`src/rtl/mem_rr_arbiter.sv`:
```
// mem_rr_arbiter
//   Shares one single-port memory (valid/ready, wr_rd select) between two
//   masters. An IDLE cycle picks a winner: the only requester, or the
//   master named by the round-robin pointer when both ask. The winner's
//   request is captured into memory-side registers and replayed. The
//   completion (ready, read data, timeout error) is returned to the winner
//   only. A watchdog aborts a transfer that waits too long for mem_ready_i.
//
// Ports
//   clk_i, rst_i                        clock, synchronous active-high reset
//   mX_valid_i/wr_rd_i/addr_i/wdata_i   master X request (X = 0, 1)
//   mX_rdata_o/ready_o/err_o            master X completion
//   mem_valid_o/wr_rd_o/addr_o/wdata_o  request replayed to the memory
//   mem_rdata_i/ready_i                 memory response
//   grant_o                             one-hot owner while BUSY, 00 in IDLE
module mem_rr_arbiter #(
    parameter int WIDTH      = 16,
    parameter int DEPTH      = 64,
    parameter int ADDR_WIDTH = $clog2(DEPTH),
    parameter int TIMEOUT    = 16
) (
    input  logic                  clk_i,
    input  logic                  rst_i,
    input  logic                  m0_valid_i,
    input  logic                  m0_wr_rd_i,
    input  logic [ADDR_WIDTH-1:0] m0_addr_i,
    input  logic [WIDTH-1:0]      m0_wdata_i,
    output logic [WIDTH-1:0]      m0_rdata_o,
    output logic                  m0_ready_o,
    output logic                  m0_err_o,
    input  logic                  m1_valid_i,
    input  logic                  m1_wr_rd_i,
    input  logic [ADDR_WIDTH-1:0] m1_addr_i,
    input  logic [WIDTH-1:0]      m1_wdata_i,
    output logic [WIDTH-1:0]      m1_rdata_o,
    output logic                  m1_ready_o,
    output logic                  m1_err_o,
    output logic                  mem_valid_o,
    output logic                  mem_wr_rd_o,
    output logic [ADDR_WIDTH-1:0] mem_addr_o,
    output logic [WIDTH-1:0]      mem_wdata_o,
    input  logic [WIDTH-1:0]      mem_rdata_i,
    input  logic                  mem_ready_i,
    output logic [1:0]            grant_o
);
    localparam int WD_W = $clog2(TIMEOUT);

    typedef enum logic {IDLE, BUSY} state_t;

    state_t                state_q, state_d;
    logic                  owner_q, owner_d;   // 0 = master 0, 1 = master 1
    logic                  ptr_q,   ptr_d;     // preferred master on a tie
    logic [WD_W-1:0]       wdog_q,  wdog_d;
    logic                  wr_q,    wr_d;
    logic [ADDR_WIDTH-1:0] addr_q,  addr_d;
    logic [WIDTH-1:0]      wdata_q, wdata_d;

    logic timeout_hit;
    logic done;
    logic win;

    assign timeout_hit = (wdog_q == WD_W'(TIMEOUT - 1));
    // Transfer ends this cycle, either by handshake or by watchdog abort.
    assign done = (state_q == BUSY) && (mem_ready_i || timeout_hit);
    // Winner when arbitrating: pointer breaks a tie, otherwise the requester.
    assign win  = (m0_valid_i && m1_valid_i) ? ptr_q : m1_valid_i;

    // State register
    always_ff @(posedge clk_i) begin
        if (rst_i) begin
            state_q <= IDLE;
            owner_q <= 1'b0;
            ptr_q   <= 1'b0;
            wdog_q  <= '0;
            wr_q    <= 1'b0;
            addr_q  <= '0;
            wdata_q <= '0;
        end else begin
            state_q <= state_d;
            owner_q <= owner_d;
            ptr_q   <= ptr_d;
            wdog_q  <= wdog_d;
            wr_q    <= wr_d;
            addr_q  <= addr_d;
            wdata_q <= wdata_d;
        end
    end

    // Next-state logic
    always_comb begin
        state_d = state_q;
        owner_d = owner_q;
        ptr_d   = ptr_q;
        wdog_d  = wdog_q;
        wr_d    = wr_q;
        addr_d  = addr_q;
        wdata_d = wdata_q;
        case (state_q)
            IDLE: begin
                if (m0_valid_i || m1_valid_i) begin
                    state_d = BUSY;
                    owner_d = win;
                    wdog_d  = '0;
                    wr_d    = win ? m1_wr_rd_i : m0_wr_rd_i;
                    addr_d  = win ? m1_addr_i  : m0_addr_i;
                    wdata_d = win ? m1_wdata_i : m0_wdata_i;
                end
            end
            BUSY: begin
                if (done) begin
                    state_d = IDLE;
                    ptr_d   = ~owner_q;
                end else begin
                    wdog_d  = wdog_q + 1'b1;
                end
            end
            default: state_d = IDLE;
        endcase
    end

    // Output logic. Completion is suppressed in a reset cycle so that a
    // reset during BUSY abandons the transfer without any pulse.
    always_comb begin
        logic [WIDTH-1:0] rd;
        rd          = (mem_ready_i && !wr_q) ? mem_rdata_i : '0;
        m0_ready_o  = 1'b0;
        m0_err_o    = 1'b0;
        m0_rdata_o  = '0;
        m1_ready_o  = 1'b0;
        m1_err_o    = 1'b0;
        m1_rdata_o  = '0;
        grant_o     = 2'b00;
        mem_valid_o = (state_q == BUSY);
        mem_wr_rd_o = wr_q;
        mem_addr_o  = addr_q;
        mem_wdata_o = wdata_q;
        if (state_q == BUSY) grant_o = owner_q ? 2'b10 : 2'b01;
        if (done && !rst_i) begin
            if (owner_q) begin
                m1_ready_o = 1'b1;
                m1_err_o   = !mem_ready_i;
                m1_rdata_o = rd;
            end else begin
                m0_ready_o = 1'b1;
                m0_err_o   = !mem_ready_i;
                m0_rdata_o = rd;
            end
        end
    end
endmodule
```
`config.mk`:
```
export PLATFORM = ihp-sg13g2
export DESIGN_NAME = mem_rr_arbiter
export DESIGN_NICKNAME = d
export VERILOG_FILES = /design/src/rtl/mem_rr_arbiter.sv
export SDC_FILE = /design/constraint.sdc
export NUM_CORES = 1
export LEC_CHECK = 0
export ABC_AREA = 1
export BUFFER_PORTS_ARGS = -buffer_cell sg13g2_buf_2
export CORE_UTILIZATION = 44
export CTS_CLUSTER_SIZE = 8
export DETAILED_ROUTE_END_ITERATION = 6
export GPL_ROUTABILITY_DRIVEN = 0
export PLACE_DENSITY = 0.81
export SYNTH_ARGS = -nofsm -noshare
export SYNTH_HDL_FRONTEND = slang
export SYNTH_SLANG_ARGS = --single-unit
```
`constraint.sdc`:
```
create_clock -name clk_i -period 1.4 [get_ports clk_i]
set_clock_uncertainty 0.1 [all_clocks]
set_input_delay 0.07 -clock clk_i [delete_from_list [all_inputs] [get_ports clk_i]]
set_output_delay 0.07 -clock clk_i [all_outputs]
set_load 0.005 [all_outputs]
```
==> out/qor_table.md, run 1 <==
| Step | Item | Value |
| --- | --- | --- |
| drt | Average wire per cell in the routed design | 26.4 um |
| setup path | Endpoint kind of the worst setup timing path | primary output |
| clocking | Longest Clk Path Bufs | 2 |
| drt | Initial DRT Pass Iterations | 4 |
| place | Input/output buffers | 128 |
| logic synthesis | Number of distinct standard cells referenced by the synthesized netlist | 18 |
| setup path | Sum of buffers and inverters on the critical path | 3 |
| timing | Total count of max-transition violations in the final report | 0 |
| power and ir drop | Maximum resistive drop on vdd | 6.62 mV |
| drt | Sum of routed wire length over all layers | 12200 um |
| cells and area | Layout overhead on the synthesized area | 74.1% |
| setup path | Start of the worst register-to-register path | ptr_q |
| clocking | Latest clock arrival within the worst-skew pair | 210 ps |
| timing | Number of endpoints with negative hold slack in the final report | 0 |
| timing | Slew HR | 90.5% |
| worst hold path | Cell count of the worst hold path | 3 |
| global route | Antenna violations before repair | 0 |
| run status | Run status | finished, final reports clean |
| run | Max capacitance violation total | 0 |
| setup path | Length in cells of the worst reg-to-reg path | 5 |
| timing | Min cycle time layout | 1360 ps |
| drt | Remaining number of nets flagged by the antenna check after routing | 0 |
| worst hold path | Path class of the lowest-slack min-delay path | in2reg |
| global route | Pin count of the biggest net entering global routing | 9 |
| timing | Slew at the pin with the worst max-slew slack | 238 ps |
| setup path | Critical Path Slowest Stage Cell | sg13g2_dfrbpq_2 |
| timing | Period Utilization, post-route | 97.4% |
| clocking | Cts bufs inserted | 9 |
| timing | Max-fanout violation count | 0 |
| timing | Setup TNS | 0 ps |
| cells and area | Antenna Cells | 0 |
| global route | Overflow left after global routing | 0 |
| clocking | Clock tree from TritonCTS | built |
| floorplan | Y dimension of the die | 120 um |
| place | Half-perimeter wire length after placement | 7450 um |
| floorplan | Std-Cell Rows | 22 |
| global route | GR Util All Layers | 10.8% |
| floorplan | Starting utilization of the core area | 45.3% |
| drt | Total number of vias | 2507 |
| floorplan | Number of ports placed on the die boundary | 129 |
| timing | RSZ-0062 raised after global routing | yes |
| floorplan | Die outline width | 120 um |
| drt | Initial DRC count | 186 |
| setup path | Worst EP required | 1230 ps |
| logic synthesis | Synth Cell Area | 0.00320 mm2 |
| setup path | Crit path largest cell delay | 200 ps |
| power and ir drop | Power Dens Cells | 382 mW/mm2 |
| logic synthesis | Yosys warnings | 1 |
| drt | DRC Markers | 0 |
| clocking | Number of sinks driven by the clock tree | 30 |
| cells and area | Final nets | 529 |
| floorplan | Die Footprint | 0.0145 mm2 |
| setup path | Capture instance of the worst register-to-register path | mem_wdata_o[13] |
| timing | Final setup violation count | 0 |
| global route | Via count of the first global-routing pass | 2328 |
| setup path | CP dominant cell by count | sg13g2_nand2_2 |
| setup path | CP Cell Sequence | nand2_2 -> nor2b_2 -> nand2_2 -> nand2_2 -> nand3_1 -> nor2_2 -> inv_4 -> buf_8 -> nor2_2 -> buf_2 |
| setup path | Class of the most critical setup path | reg2out |
| timing | Setup ws final | 36.6 ps |
| global route | Global-route wire length before repair | 17000 um |
| power and ir drop | Static Leakage | 146 nW |
| worst hold path | Worst-case hold path end point | mem_wdata_o[7] |
| logic synthesis | Post-synthesis cell count | 233 |
| setup path | Data arrival, critical path | 1190 ps |
| setup path | Largest driver fanout on the critical path | 8 |
| setup path | Largest delay share family, worst path | simple AND/OR/NAND/NOR gates |
| logic synthesis | Average footprint of a synthesized cell | 13.7 um2 |
| clocking | Clock-pin slew reported for the worst setup and hold paths after clock tree synthesis | 40 ps |
| logic synthesis | Count of state elements after synthesis | 30 |
| place | Minimum setup slack after placement | 161 ps |
| drt | Number of vias per cell after detailed routing | 5.43 |
| floorplan | Placeable core region | 0.00707 mm2 |
| worst hold path | Hold path startpoint | m1_wdata_i[7] |
| clocking | Buffer type at the clock tree root | sg13g2_buf_4 |
| floorplan | Number of tapcells | 0 |
| cells and area | Share of layout cells above drive strength 1 | 39.6% |
| logic synthesis | Register area share after synthesis | 45.9% |
| setup path | Critical path launch point type | flip-flop |
| clocking | Total number of H-tree levels | 3 |
| setup path | Minimum setup slack among reg-to-reg paths | 90 ps |
| timing | FMAX | 733 MHz |
[tightest hold or removal path, stage by stage]
cell and delay, ps:
sg13g2_buf_2 60, sg13g2_o21ai_1 90, sg13g2_o21ai_1 60
[timing repair]
action / in CTS / in global routing
pin swaps: 2 / 3
hold buffers: 40 / 2
endpoints found under the setup margin: 28 / 32
endpoints found under the hold margin: 23 / 2
gates resized for setup: 7 / 15
setup buffers: 5 / 7
[cells in the final DEF, fill, tap and decap left out, types with 2 or more instances in the layout]
cell type,instances
sg13g2_a21oi_1,4
sg13g2_buf_1,26
sg13g2_buf_2,129
sg13g2_buf_4,10
sg13g2_buf_8,3
sg13g2_dfrbpq_1,29
sg13g2_dlygate4sd3_1,42
sg13g2_inv_1,14
sg13g2_inv_4,2
sg13g2_nand2_1,48
sg13g2_nand2_2,3
sg13g2_nand3_1,4
sg13g2_nor2_1,30
sg13g2_nor2_2,33
sg13g2_o21ai_1,51
sg13g2_tiehi,30
[final cells by class]
cell class | count | area, um2
clock buffers | 9 | 131
multi-input cells | 175 | 1520
repair buffers | 201 | 2130
tie cells | 30 | 218
clock inverters | 2 | 10.9
inverters | 15 | 94.3
flip-flops and latches | 30 | 1470
fillers | 283 | 1500
[how the worst max path moves through the flow]
stage	cells past startpoint	slack, ps	endpoint	from
after global placement	10	220	m1_rdata_o[15]	wdog_q[0]
after global routing	10	-90	m1_rdata_o[3]	wdog_q[0]
after detailed placement	10	160	m0_rdata_o[12]	wdog_q[0]
after CTS	10	3	m1_rdata_o[15]	wdog_q[0]
final	10	40	m0_rdata_o[8]	wdog_q[0]
after floorplan	9	370	ptr_q	wdog_q[0]
[sequential cells by signal, indices dropped and copies added (netlist names)]
register	count
mem_wdata_o	16
mem_addr_o	6
wdog_q	4
mem_valid_o	1
mem_wr_rd_o	1
owner_q	1
ptr_q	1
[through the flow]
stage	std cells	utilization (%)	power, mW	hold WS [ps]	cell area [um2]
3_3_place_gp	398	64.7	1.56	123	4570
3_5_place_dp	398	64.7	1.57	119	4570
2_1_floorplan	262	-	1.41	22.7	3410
6_report	462	78.8	2.13	9.50	5570
5_1_grt	462	78.8	2.21	11.1	5570
4_1_cts	454	76.8	2.07	0.193	5430
[cell usage after synthesis]
cell	number	area (um2)
sg13g2_nand2_1	48	348
sg13g2_nor2_2	23	250
sg13g2_nand2_2	3	32.7
sg13g2_dfrbpq_1	30	1470
sg13g2_tiehi	1	7.26
sg13g2_inv_2	1	7.26
sg13g2_a21oi_1	4	36.3
sg13g2_nor2b_2	1	12.7
sg13g2_inv_1	12	65.3
sg13g2_buf_1	6	43.5
sg13g2_nor2_1	40	290
sg13g2_buf_8	1	23.6
sg13g2_buf_2	4	36.3
sg13g2_nor2b_1	1	9.07
sg13g2_nand3_1	4	36.3
sg13g2_inv_4	2	21.8
sg13g2_buf_16	1	45.4
sg13g2_o21ai_1	51	463
[report_power, final]
group	internal [mW]	switching, mW	total (mW)
sequential	1.25	0.0282	1.27
combinational	0.198	0.200	0.398
clock	0.239	0.214	0.453
total	1.68	0.443	2.13
[cell families after synthesis]
family	share of synthesized area (%)
and+or+nand+nor	30.6
other	0.227
AOI/OAI and AO/OA	15.6
DFF	45.9
buffers and inverters	7.60
[layer usage]
| layer | share of wire [%] | routed length (um) | track usage (%) |
|---|---|---|---|
| Metal4 | 9.2 | 1120 | 0.858 |
| Metal5 | 0 | 0 | 0 |
| Metal3 | 38 | 4610 | 14.8 |
| Metal2 | 53 | 6480 | 29.6 |
No activity file was read; power rests on OpenSTA's default activity.
==> inputs of run 2 (changes only) <==
- CELL_PAD_IN_SITES_DETAIL_PLACEMENT: not set -> 0
- CELL_PAD_IN_SITES_GLOBAL_PLACEMENT: not set -> 1
- CORE_UTILIZATION: 44 -> 31
- PLACE_DENSITY: 0.81 -> not set
- PLACE_DENSITY_LB_ADDON: not set -> 0.1
- SKIP_CTS_REPAIR_TIMING: not set -> 1
==> run 2 against run 1 <==
Effect of this change:
- register-to-register slack better by 80 ps
- sequential power is essentially flat
- total power is 1.7% lower
- final cell count grew 0.22%
- via count fell by 15%
- critical path type unchanged
- maximum frequency decreased by 2.7%
- utilization is 22 points lower
- highest routed layer unchanged
- sequential cell count unchanged
- critical path depth unchanged
- hold slack lost 40 ps
- largest cell class unchanged
- the run now ends with negative hold slack, negative setup slack unresolved
==> out/qor_table.md, run 2 (synthesis gave the netlist of run 1 again) <==
| Step | Item | Value | Change |
| --- | --- | --- | --- |
| floorplan | Number of ports placed on the die boundary | 129 | unchanged |
| place | Half-perimeter wire length after placement | 7800 um | +4.7% |
| setup path | CP dominant cell by count | sg13g2_nand2_2 |  |
| clocking | Total number of H-tree levels | 3 | unchanged |
| clocking | Latest clock arrival within the worst-skew pair | 220 ps | about the same |
| timing | Setup ws final | -1.72 ps | -38.3 ps |
| global route | Antenna violations before repair | 0 | unchanged |
| cells and area | Multi-input gate area | 0.00153 mm2 | +0.72% |
| timing | Final setup violation count | 1 | +1 |
| drt | DRC Markers | 0 | unchanged |
| floorplan | Std-Cell Rows | 26 | +18% |
| power and ir drop | Power Dens Cells | 372 mW/mm2 | -2.6% |
| global route | Overflow left after global routing | 0 | unchanged |
| power and ir drop | Register share of total power | 60.9% | +1.0 points |
| floorplan | Die Footprint | 0.0187 mm2 | +29% |
| drt | Total number of vias | 2138 | -15% |
| clocking | Number of sinks driven by the clock tree | 30 | unchanged |
| floorplan | Die outline width | 137 um | +14% |
| timing | Total count of max-transition violations in the final report | 0 | unchanged |
| global route | Global-route wire length before repair | 13400 um | -21% |
| cells and area | Antenna Cells | 0 | unchanged |
| global route | GR Util All Layers | 6.67% | -4.2 points |
| clocking | Cts bufs inserted | 9 | unchanged |
| drt | Initial DRC count | 118 | -37% |
| clocking | Longest Clk Path Bufs | 2 | unchanged |
| global route | Pin count of the biggest net entering global routing | 9 | unchanged |
| run status | Run status | complete, but fails checks |  |
| cells and area | Most frequent cells in the layout | sg13g2_buf_2, sg13g2_o21ai_1, sg13g2_nand2_1 |  |
| setup path | Largest driver fanout on the critical path | 6 | -2 |
| power and ir drop | Static Leakage | 309 nW | +110% |
| timing | Number of endpoints with negative hold slack in the final report | 2 | +2 |
| timing | Period Utilization, post-route | 100% | +2.7 points |
| cells and area | Leading cell type in the layout, fill and taps excluded | sg13g2_buf_2 |  |
| cells and area | Filler Cells Inserted | 590 | +110% |
| floorplan | Starting utilization of the core area | 32.1% | -13 points |
| timing | Max-fanout violation count | 0 | unchanged |
| cells and area | Final nets | 530 | +0.19% |
| drt | Average wire per cell in the routed design | 21.6 um | -18% |
| drt | Sum of routed wire length over all layers | 9990 um | -18% |
| place | Post-placement cell count | 397 | -0.25% |
| clocking | Clock tree from TritonCTS | built |  |
| setup path | Sum of buffers and inverters on the critical path | 3 | unchanged |
| clocking | Clock-pin slew reported for the worst setup and hold paths after clock tree synthesis | 40 ps | about the same |
| timing | Worst hold slack across all endpoints | -30.6 ps | -40.1 ps |
| floorplan | Y dimension of the die | 137 um | +14% |
| power and ir drop | Part of the total power dissipated in combinational logic | 17.9% | -0.8 points |
| drt | Remaining number of nets flagged by the antenna check after routing | 0 | unchanged |
| place | Area post-placement | 0.00457 mm2 | about the same |
| drt | Wire length on Metal3 | 4120 um | -11% |
| timing | Min cycle time layout | 1400 ps | +38.3 ps |
| power and ir drop | Internal cell power | 1.69 mW | +0.14% |
| timing | Slew at the pin with the worst max-slew slack | 256 ps | +17.9 ps |
| power and ir drop | Net switching component of the power | 0.403 mW | -8.9% |
| setup path | Crit path largest cell delay | 200 ps | about the same |
| floorplan | Number of tapcells | 0 | unchanged |
| worst hold path | Path class of the lowest-slack min-delay path | in2reg |  |
| setup path | Critical Path Slowest Stage Cell | sg13g2_dfrbpq_2 |  |
| cells and area | Layout overhead on the synthesized area | 75.7% |  |
| clocking | Buffer type at the clock tree root | sg13g2_buf_4 |  |
| setup path | Largest delay share family, worst path | simple AND/OR/NAND/NOR gates |  |
| floorplan | Placeable core region | 0.00995 mm2 | +41% |
| place | Input/output buffers | 128 | unchanged |
| timing | RSZ-0062 raised after global routing | yes |  |
| setup path | Class of the most critical setup path | reg2out |  |
| run | Max capacitance violation total | 0 | unchanged |
| drt | Initial DRT Pass Iterations | 4 | unchanged |
| global route | Via count of the first global-routing pass | 2062 | -11% |
| run status | Violations in the final reports | negative hold slack, negative setup slack |  |
| cells and area | Share of layout cells above drive strength 1 | 41.3% | +1.6 points |
| drt | Metal4 WL post-DR | 105 um | -91% |
| setup path | Critical path launch point type | flip-flop |  |
| setup path | Worst EP required | 1230 ps | about the same |
| cells and area | Register area | 0.00147 mm2 | +0.12% |
| setup path | CP Cell Sequence | nand2_2 -> nor2b_2 -> nand2_2 -> nand2_2 -> nand3_1 -> nor2_2 -> inv_4 -> buf_2 -> nor2_2 -> buf_2 |  |
| power and ir drop | Maximum resistive drop on vdd | 3.36 mV | -49% |
| cells and area | Post-route cell area | 0.00562 mm2 | +0.88% |
| setup path | Endpoint kind of the worst setup timing path | primary output |  |
| setup path | Data arrival, critical path | 1230 ps | +40 ps |
| power and ir drop | Fraction of power spent switching nets | 19.3% | -1.5 points |
| cells and area | Flip-flop count of the largest register after layout | 16 | unchanged |
| timing | Slew HR | 89.8% | -0.71 points |
| drt | Number of vias per cell after detailed routing | 4.62 | -15% |
| drt | Metal2 wire length | 5770 um | -11% |
| timing | FMAX | 713 MHz | -2.7% |
| cells and area | Number of standard cells in the layout, taps in and fillers out | 463 | +0.22% |
| power and ir drop | Clock share of power | 21.2% | about the same |
[run 2: cell count changes in the layout (fill, tap and decap cells not counted), sizes merged]
cell,delta
buf,+2
dlygate4sd3,-1
[run 2: power groups by stage]
stage / registers (mW) / logic (mW) / clock network (mW)
2_1_floorplan: 1.28 / 0.131 / 0
3_3_place_gp: 1.28 / 0.287 / 0
3_5_place_dp: 1.28 / 0.288 / 0
4_1_cts: 1.27 / 0.289 / 0.457
5_1_grt: 1.28 / 0.412 / 0.501
6_report: 1.27 / 0.374 / 0.442
[run 2: area by class of cell]
| type | instances | share of cell area [%] |
|---|---|---|
| multi-input cells | 175 | 27.2 |
| flip-flops and latches | 30 | 26.2 |
| clock inverters | 2 | 0.194 |
| tie cells | 30 | 3.87 |
| inverters | 15 | 1.68 |
| clock buffers | 9 | 2.32 |
| repair buffers | 202 | 38.6 |
[run 2: worst paths after layout]
check | start | slack (ps) | to | depth (start not counted)
worst min register to register | mem_addr_o[0] | 190 | mem_addr_o[0] | 2
worst max-delay path | wdog_q[0] | -2 | m0_rdata_o[4] | 10
worst min-delay path | m0_wr_rd_i | -30 | mem_wr_rd_o | 3
worst max register to register | mem_valid_o | 170 | mem_wdata_o[5] | 6
[run 2: worst reg2reg max path, stage by stage (launching register included)]
cell,delay (ps)
sg13g2_dfrbpq_1,210
sg13g2_inv_1,80
sg13g2_o21ai_1,150
sg13g2_nor2_2,210
sg13g2_buf_2,170
sg13g2_o21ai_1,90
sg13g2_o21ai_1,90
[run 2: routing by layer]
layer	share of wire, %	global-route usage [%]	vias to the layer above
Metal1	-	-	1196
Metal2	58	16.5	924
Metal3	41	10.8	18
Metal5	0	0	-
Metal4	1.1	0	0
[run 2: metrics by stage]
step                power [mW]  setup TNS, ps  worst slack [ps]  utilization (%)  hold slack [ps]
floorplan                 1.41              0               367                -             22.7
global placement          1.57              0               149             45.9              116
CTS                       2.02          -2450              -112             47.3             -124
detailed placement        1.57              0               142             45.9              111
finish                    2.09          -1.72             -1.72             56.5            -30.6
global route              2.19          -3060              -110             56.5            0.459
==> inputs of run 3 (changes only) <==
--- a/constraint.sdc
+++ b/constraint.sdc
@@ -4,2 +4,2 @@
 set_output_delay 0.07 -clock clk_i [all_outputs]
-set_load 0.005 [all_outputs]
+set_load 0.01 [all_outputs]
==> run 3 against run 2 <==
Effect of this change:
- the run ends with negative hold slack unresolved
- clock power hardly changed
- register-to-register slack worse by 20 ps
- sequential power hardly changed
- first-iteration DRC count is 6.8% higher
- largest cell class unchanged
==> out/qor_table.md, run 3 (synthesis gave the netlist of run 1 again) <==
| Step | Item | Value | Change |
| --- | --- | --- | --- |
| timing | Max-fanout violation count | 0 | unchanged |
| floorplan | Die Footprint | 0.0187 mm2 | unchanged |
| timing | Min cycle time layout | 1390 ps | -9.84 ps |
| floorplan | Number of tapcells | 0 | unchanged |
| timing | Slew HR | 91.2% | +1.4 points |
| floorplan | Number of ports placed on the die boundary | 129 | unchanged |
| timing | Period Utilization, post-route | 99.4% | -0.70 points |
| run status | Violations in the final reports | negative hold slack |  |
| power and ir drop | Static Leakage | 311 nW | +0.78% |
| global route | Global-route wire length before repair | 13500 um | +0.81% |
| drt | DRC Markers | 0 | unchanged |
| global route | Pin count of the biggest net entering global routing | 9 | unchanged |
| global route | Antenna violations before repair | 0 | unchanged |
| power and ir drop | Power Dens Cells | 375 mW/mm2 | +0.99% |
| clocking | Cts bufs inserted | 9 | unchanged |
| worst hold path | Path class of the lowest-slack min-delay path | in2reg |  |
| worst hold path | Cell count of the worst hold path | 3 | unchanged |
| timing | Setup TNS | 0 ps | +1.72 ps |
| timing | Final setup violation count | 0 | -1 |
| power and ir drop | Final total power | 2.10 mW | +0.56% |
| clocking | Clock tree from TritonCTS | built |  |
| drt | Sum of routed wire length over all layers | 10100 um | +0.99% |
| run | Max capacitance violation total | 0 | unchanged |
| global route | Overflow left after global routing | 0 | unchanged |
| cells and area | Leading cell type in the layout, fill and taps excluded | sg13g2_buf_2 |  |
| clocking | Longest Clk Path Bufs | 2 | unchanged |
| cells and area | Antenna Cells | 0 | unchanged |
| drt | Initial DRT Pass Iterations | 4 | unchanged |
| setup path | Class of the most critical setup path | reg2out |  |
| cells and area | Most frequent cells in the layout | sg13g2_buf_2, sg13g2_o21ai_1, sg13g2_nand2_1 |  |
| floorplan | Y dimension of the die | 137 um | unchanged |
| clocking | Clock-pin slew reported for the worst setup and hold paths after clock tree synthesis | 40 ps | about the same |
| timing | Number of endpoints with negative hold slack in the final report | 3 | +1 |
| cells and area | Flip-flop count of the largest register after layout | 16 | unchanged |
| floorplan | Die outline width | 137 um | unchanged |
| clocking | Number of sinks driven by the clock tree | 30 | unchanged |
| drt | Average wire per cell in the routed design | 21.9 um | +1.6% |
| drt | Initial DRC count | 126 | +6.8% |
| timing | Worst hold slack across all endpoints | -14.4 ps | +16.1 ps |
| cells and area | Share of layout cells above drive strength 1 | 41.3% | +0.052 points |
| floorplan | Std-Cell Rows | 26 | unchanged |
| timing | Setup ws final | 8.12 ps | +9.84 ps |
| timing | Total count of max-transition violations in the final report | 0 | unchanged |
| floorplan | Starting utilization of the core area | 32.1% | unchanged |
| setup path | Endpoint kind of the worst setup timing path | primary output |  |
| run status | Run status | complete, but fails checks |  |
| setup path | Length in cells of the worst reg-to-reg path | 7 | +1 |
| setup path | Worst EP required | 1230 ps | about the same |
| drt | Number of vias per cell after detailed routing | 4.64 | +0.46% |
| timing | RSZ-0062 raised after global routing | yes |  |
| cells and area | Post-route cell area | 0.00560 mm2 | -0.42% |
| global route | Via count of the first global-routing pass | 2135 | +3.5% |
| drt | Total number of vias | 2134 | -0.19% |
| place | Minimum setup slack after placement | 154 ps | +12.3 ps |
| place | Area post-placement | 0.00458 mm2 | +0.20% |
| power and ir drop | Maximum resistive drop on vdd | 4.53 mV | +35% |
| clocking | Buffer type at the clock tree root | sg13g2_buf_4 |  |
| setup path | Critical path launch point type | flip-flop |  |
| clocking | Latest clock arrival within the worst-skew pair | 220 ps | about the same |
| timing | FMAX | 718 MHz | +0.71% |
| drt | Remaining number of nets flagged by the antenna check after routing | 0 | unchanged |
| place | Input/output buffers | 128 | unchanged |
| global route | GR Util All Layers | 6.69% | +0.022 points |
| floorplan | Placeable core region | 0.00995 mm2 | unchanged |
| timing | Slew at the pin with the worst max-slew slack | 219 ps | -36.0 ps |
| setup path | Minimum setup slack among reg-to-reg paths | 150 ps | -20 ps |
| setup path | Largest driver fanout on the critical path | 8 | +2 |
| place | Half-perimeter wire length after placement | 7740 um | -0.83% |
| cells and area | Layout overhead on the synthesized area | 74.9% |  |
| clocking | Total number of H-tree levels | 3 | unchanged |
| cells and area | Utilization of the core after routing | 56.2% | -0.24 points |
| cells and area | Final nets | 527 | -0.57% |
| setup path | Data arrival, critical path | 1220 ps | about the same |
run 3: cell types whose count changed in the layout (fill, tap and decap cells not counted), sizes merged:
cell / previous run / this run
buf: 170 / 167
run 3: path summary, 6_finish.rpt:
kind,start,endpoint
worst max-delay path,wdog_q[0],m0_rdata_o[14]
worst max register to register,mem_valid_o,mem_wdata_o[13]
worst min-delay path,m1_wdata_i[2],mem_wdata_o[2]
worst min register to register,mem_wdata_o[8],mem_wdata_o[8]
run 3: area by class of cell:
type / instances / area (um2)
Fill cell: 584 / 4360
Timing Repair Buffer: 199 / 2150
Multi-Input combinational cell: 175 / 1520
Sequential cell: 30 / 1470
Tie cell: 30 / 218
Clock buffer: 9 / 131
Inverter: 15 / 94.3
Clock inverter: 2 / 10.9
run 3: stage by stage:
step | hold slack [ps] | instances
floorplan | 22.7 | 262
global placement | 125 | 397
detailed placement | 119 | 397
CTS | -113 | 408
global route | 0.0735 | 460
finish | -14.4 | 460
run 3: power by group:
group          total (mW)  internal, mW  switching (mW)
Clock               0.442         0.239           0.204
Combinational       0.386         0.199           0.187
Sequential           1.27          1.25          0.0262
run 3: critical path: stages, from the launching register on:
cell	delay, ps
sg13g2_dfrbpq_2	190
sg13g2_nand2_2	70
sg13g2_nor2b_2	90
sg13g2_nand2_2	80
sg13g2_nand2_2	40
sg13g2_nand3_1	120
sg13g2_nor2_2	120
sg13g2_inv_4	50
sg13g2_buf_8	90
sg13g2_nor2_1	60
sg13g2_buf_2	100
run 3: routing by layer:
layer	vias to the layer above	global-route usage [%]	routed length, um
Metal5	-	0	0
Metal1	1185	-	-
Metal2	917	16.5	5860
Metal4	0	0	114
Metal3	32	10.9	4110
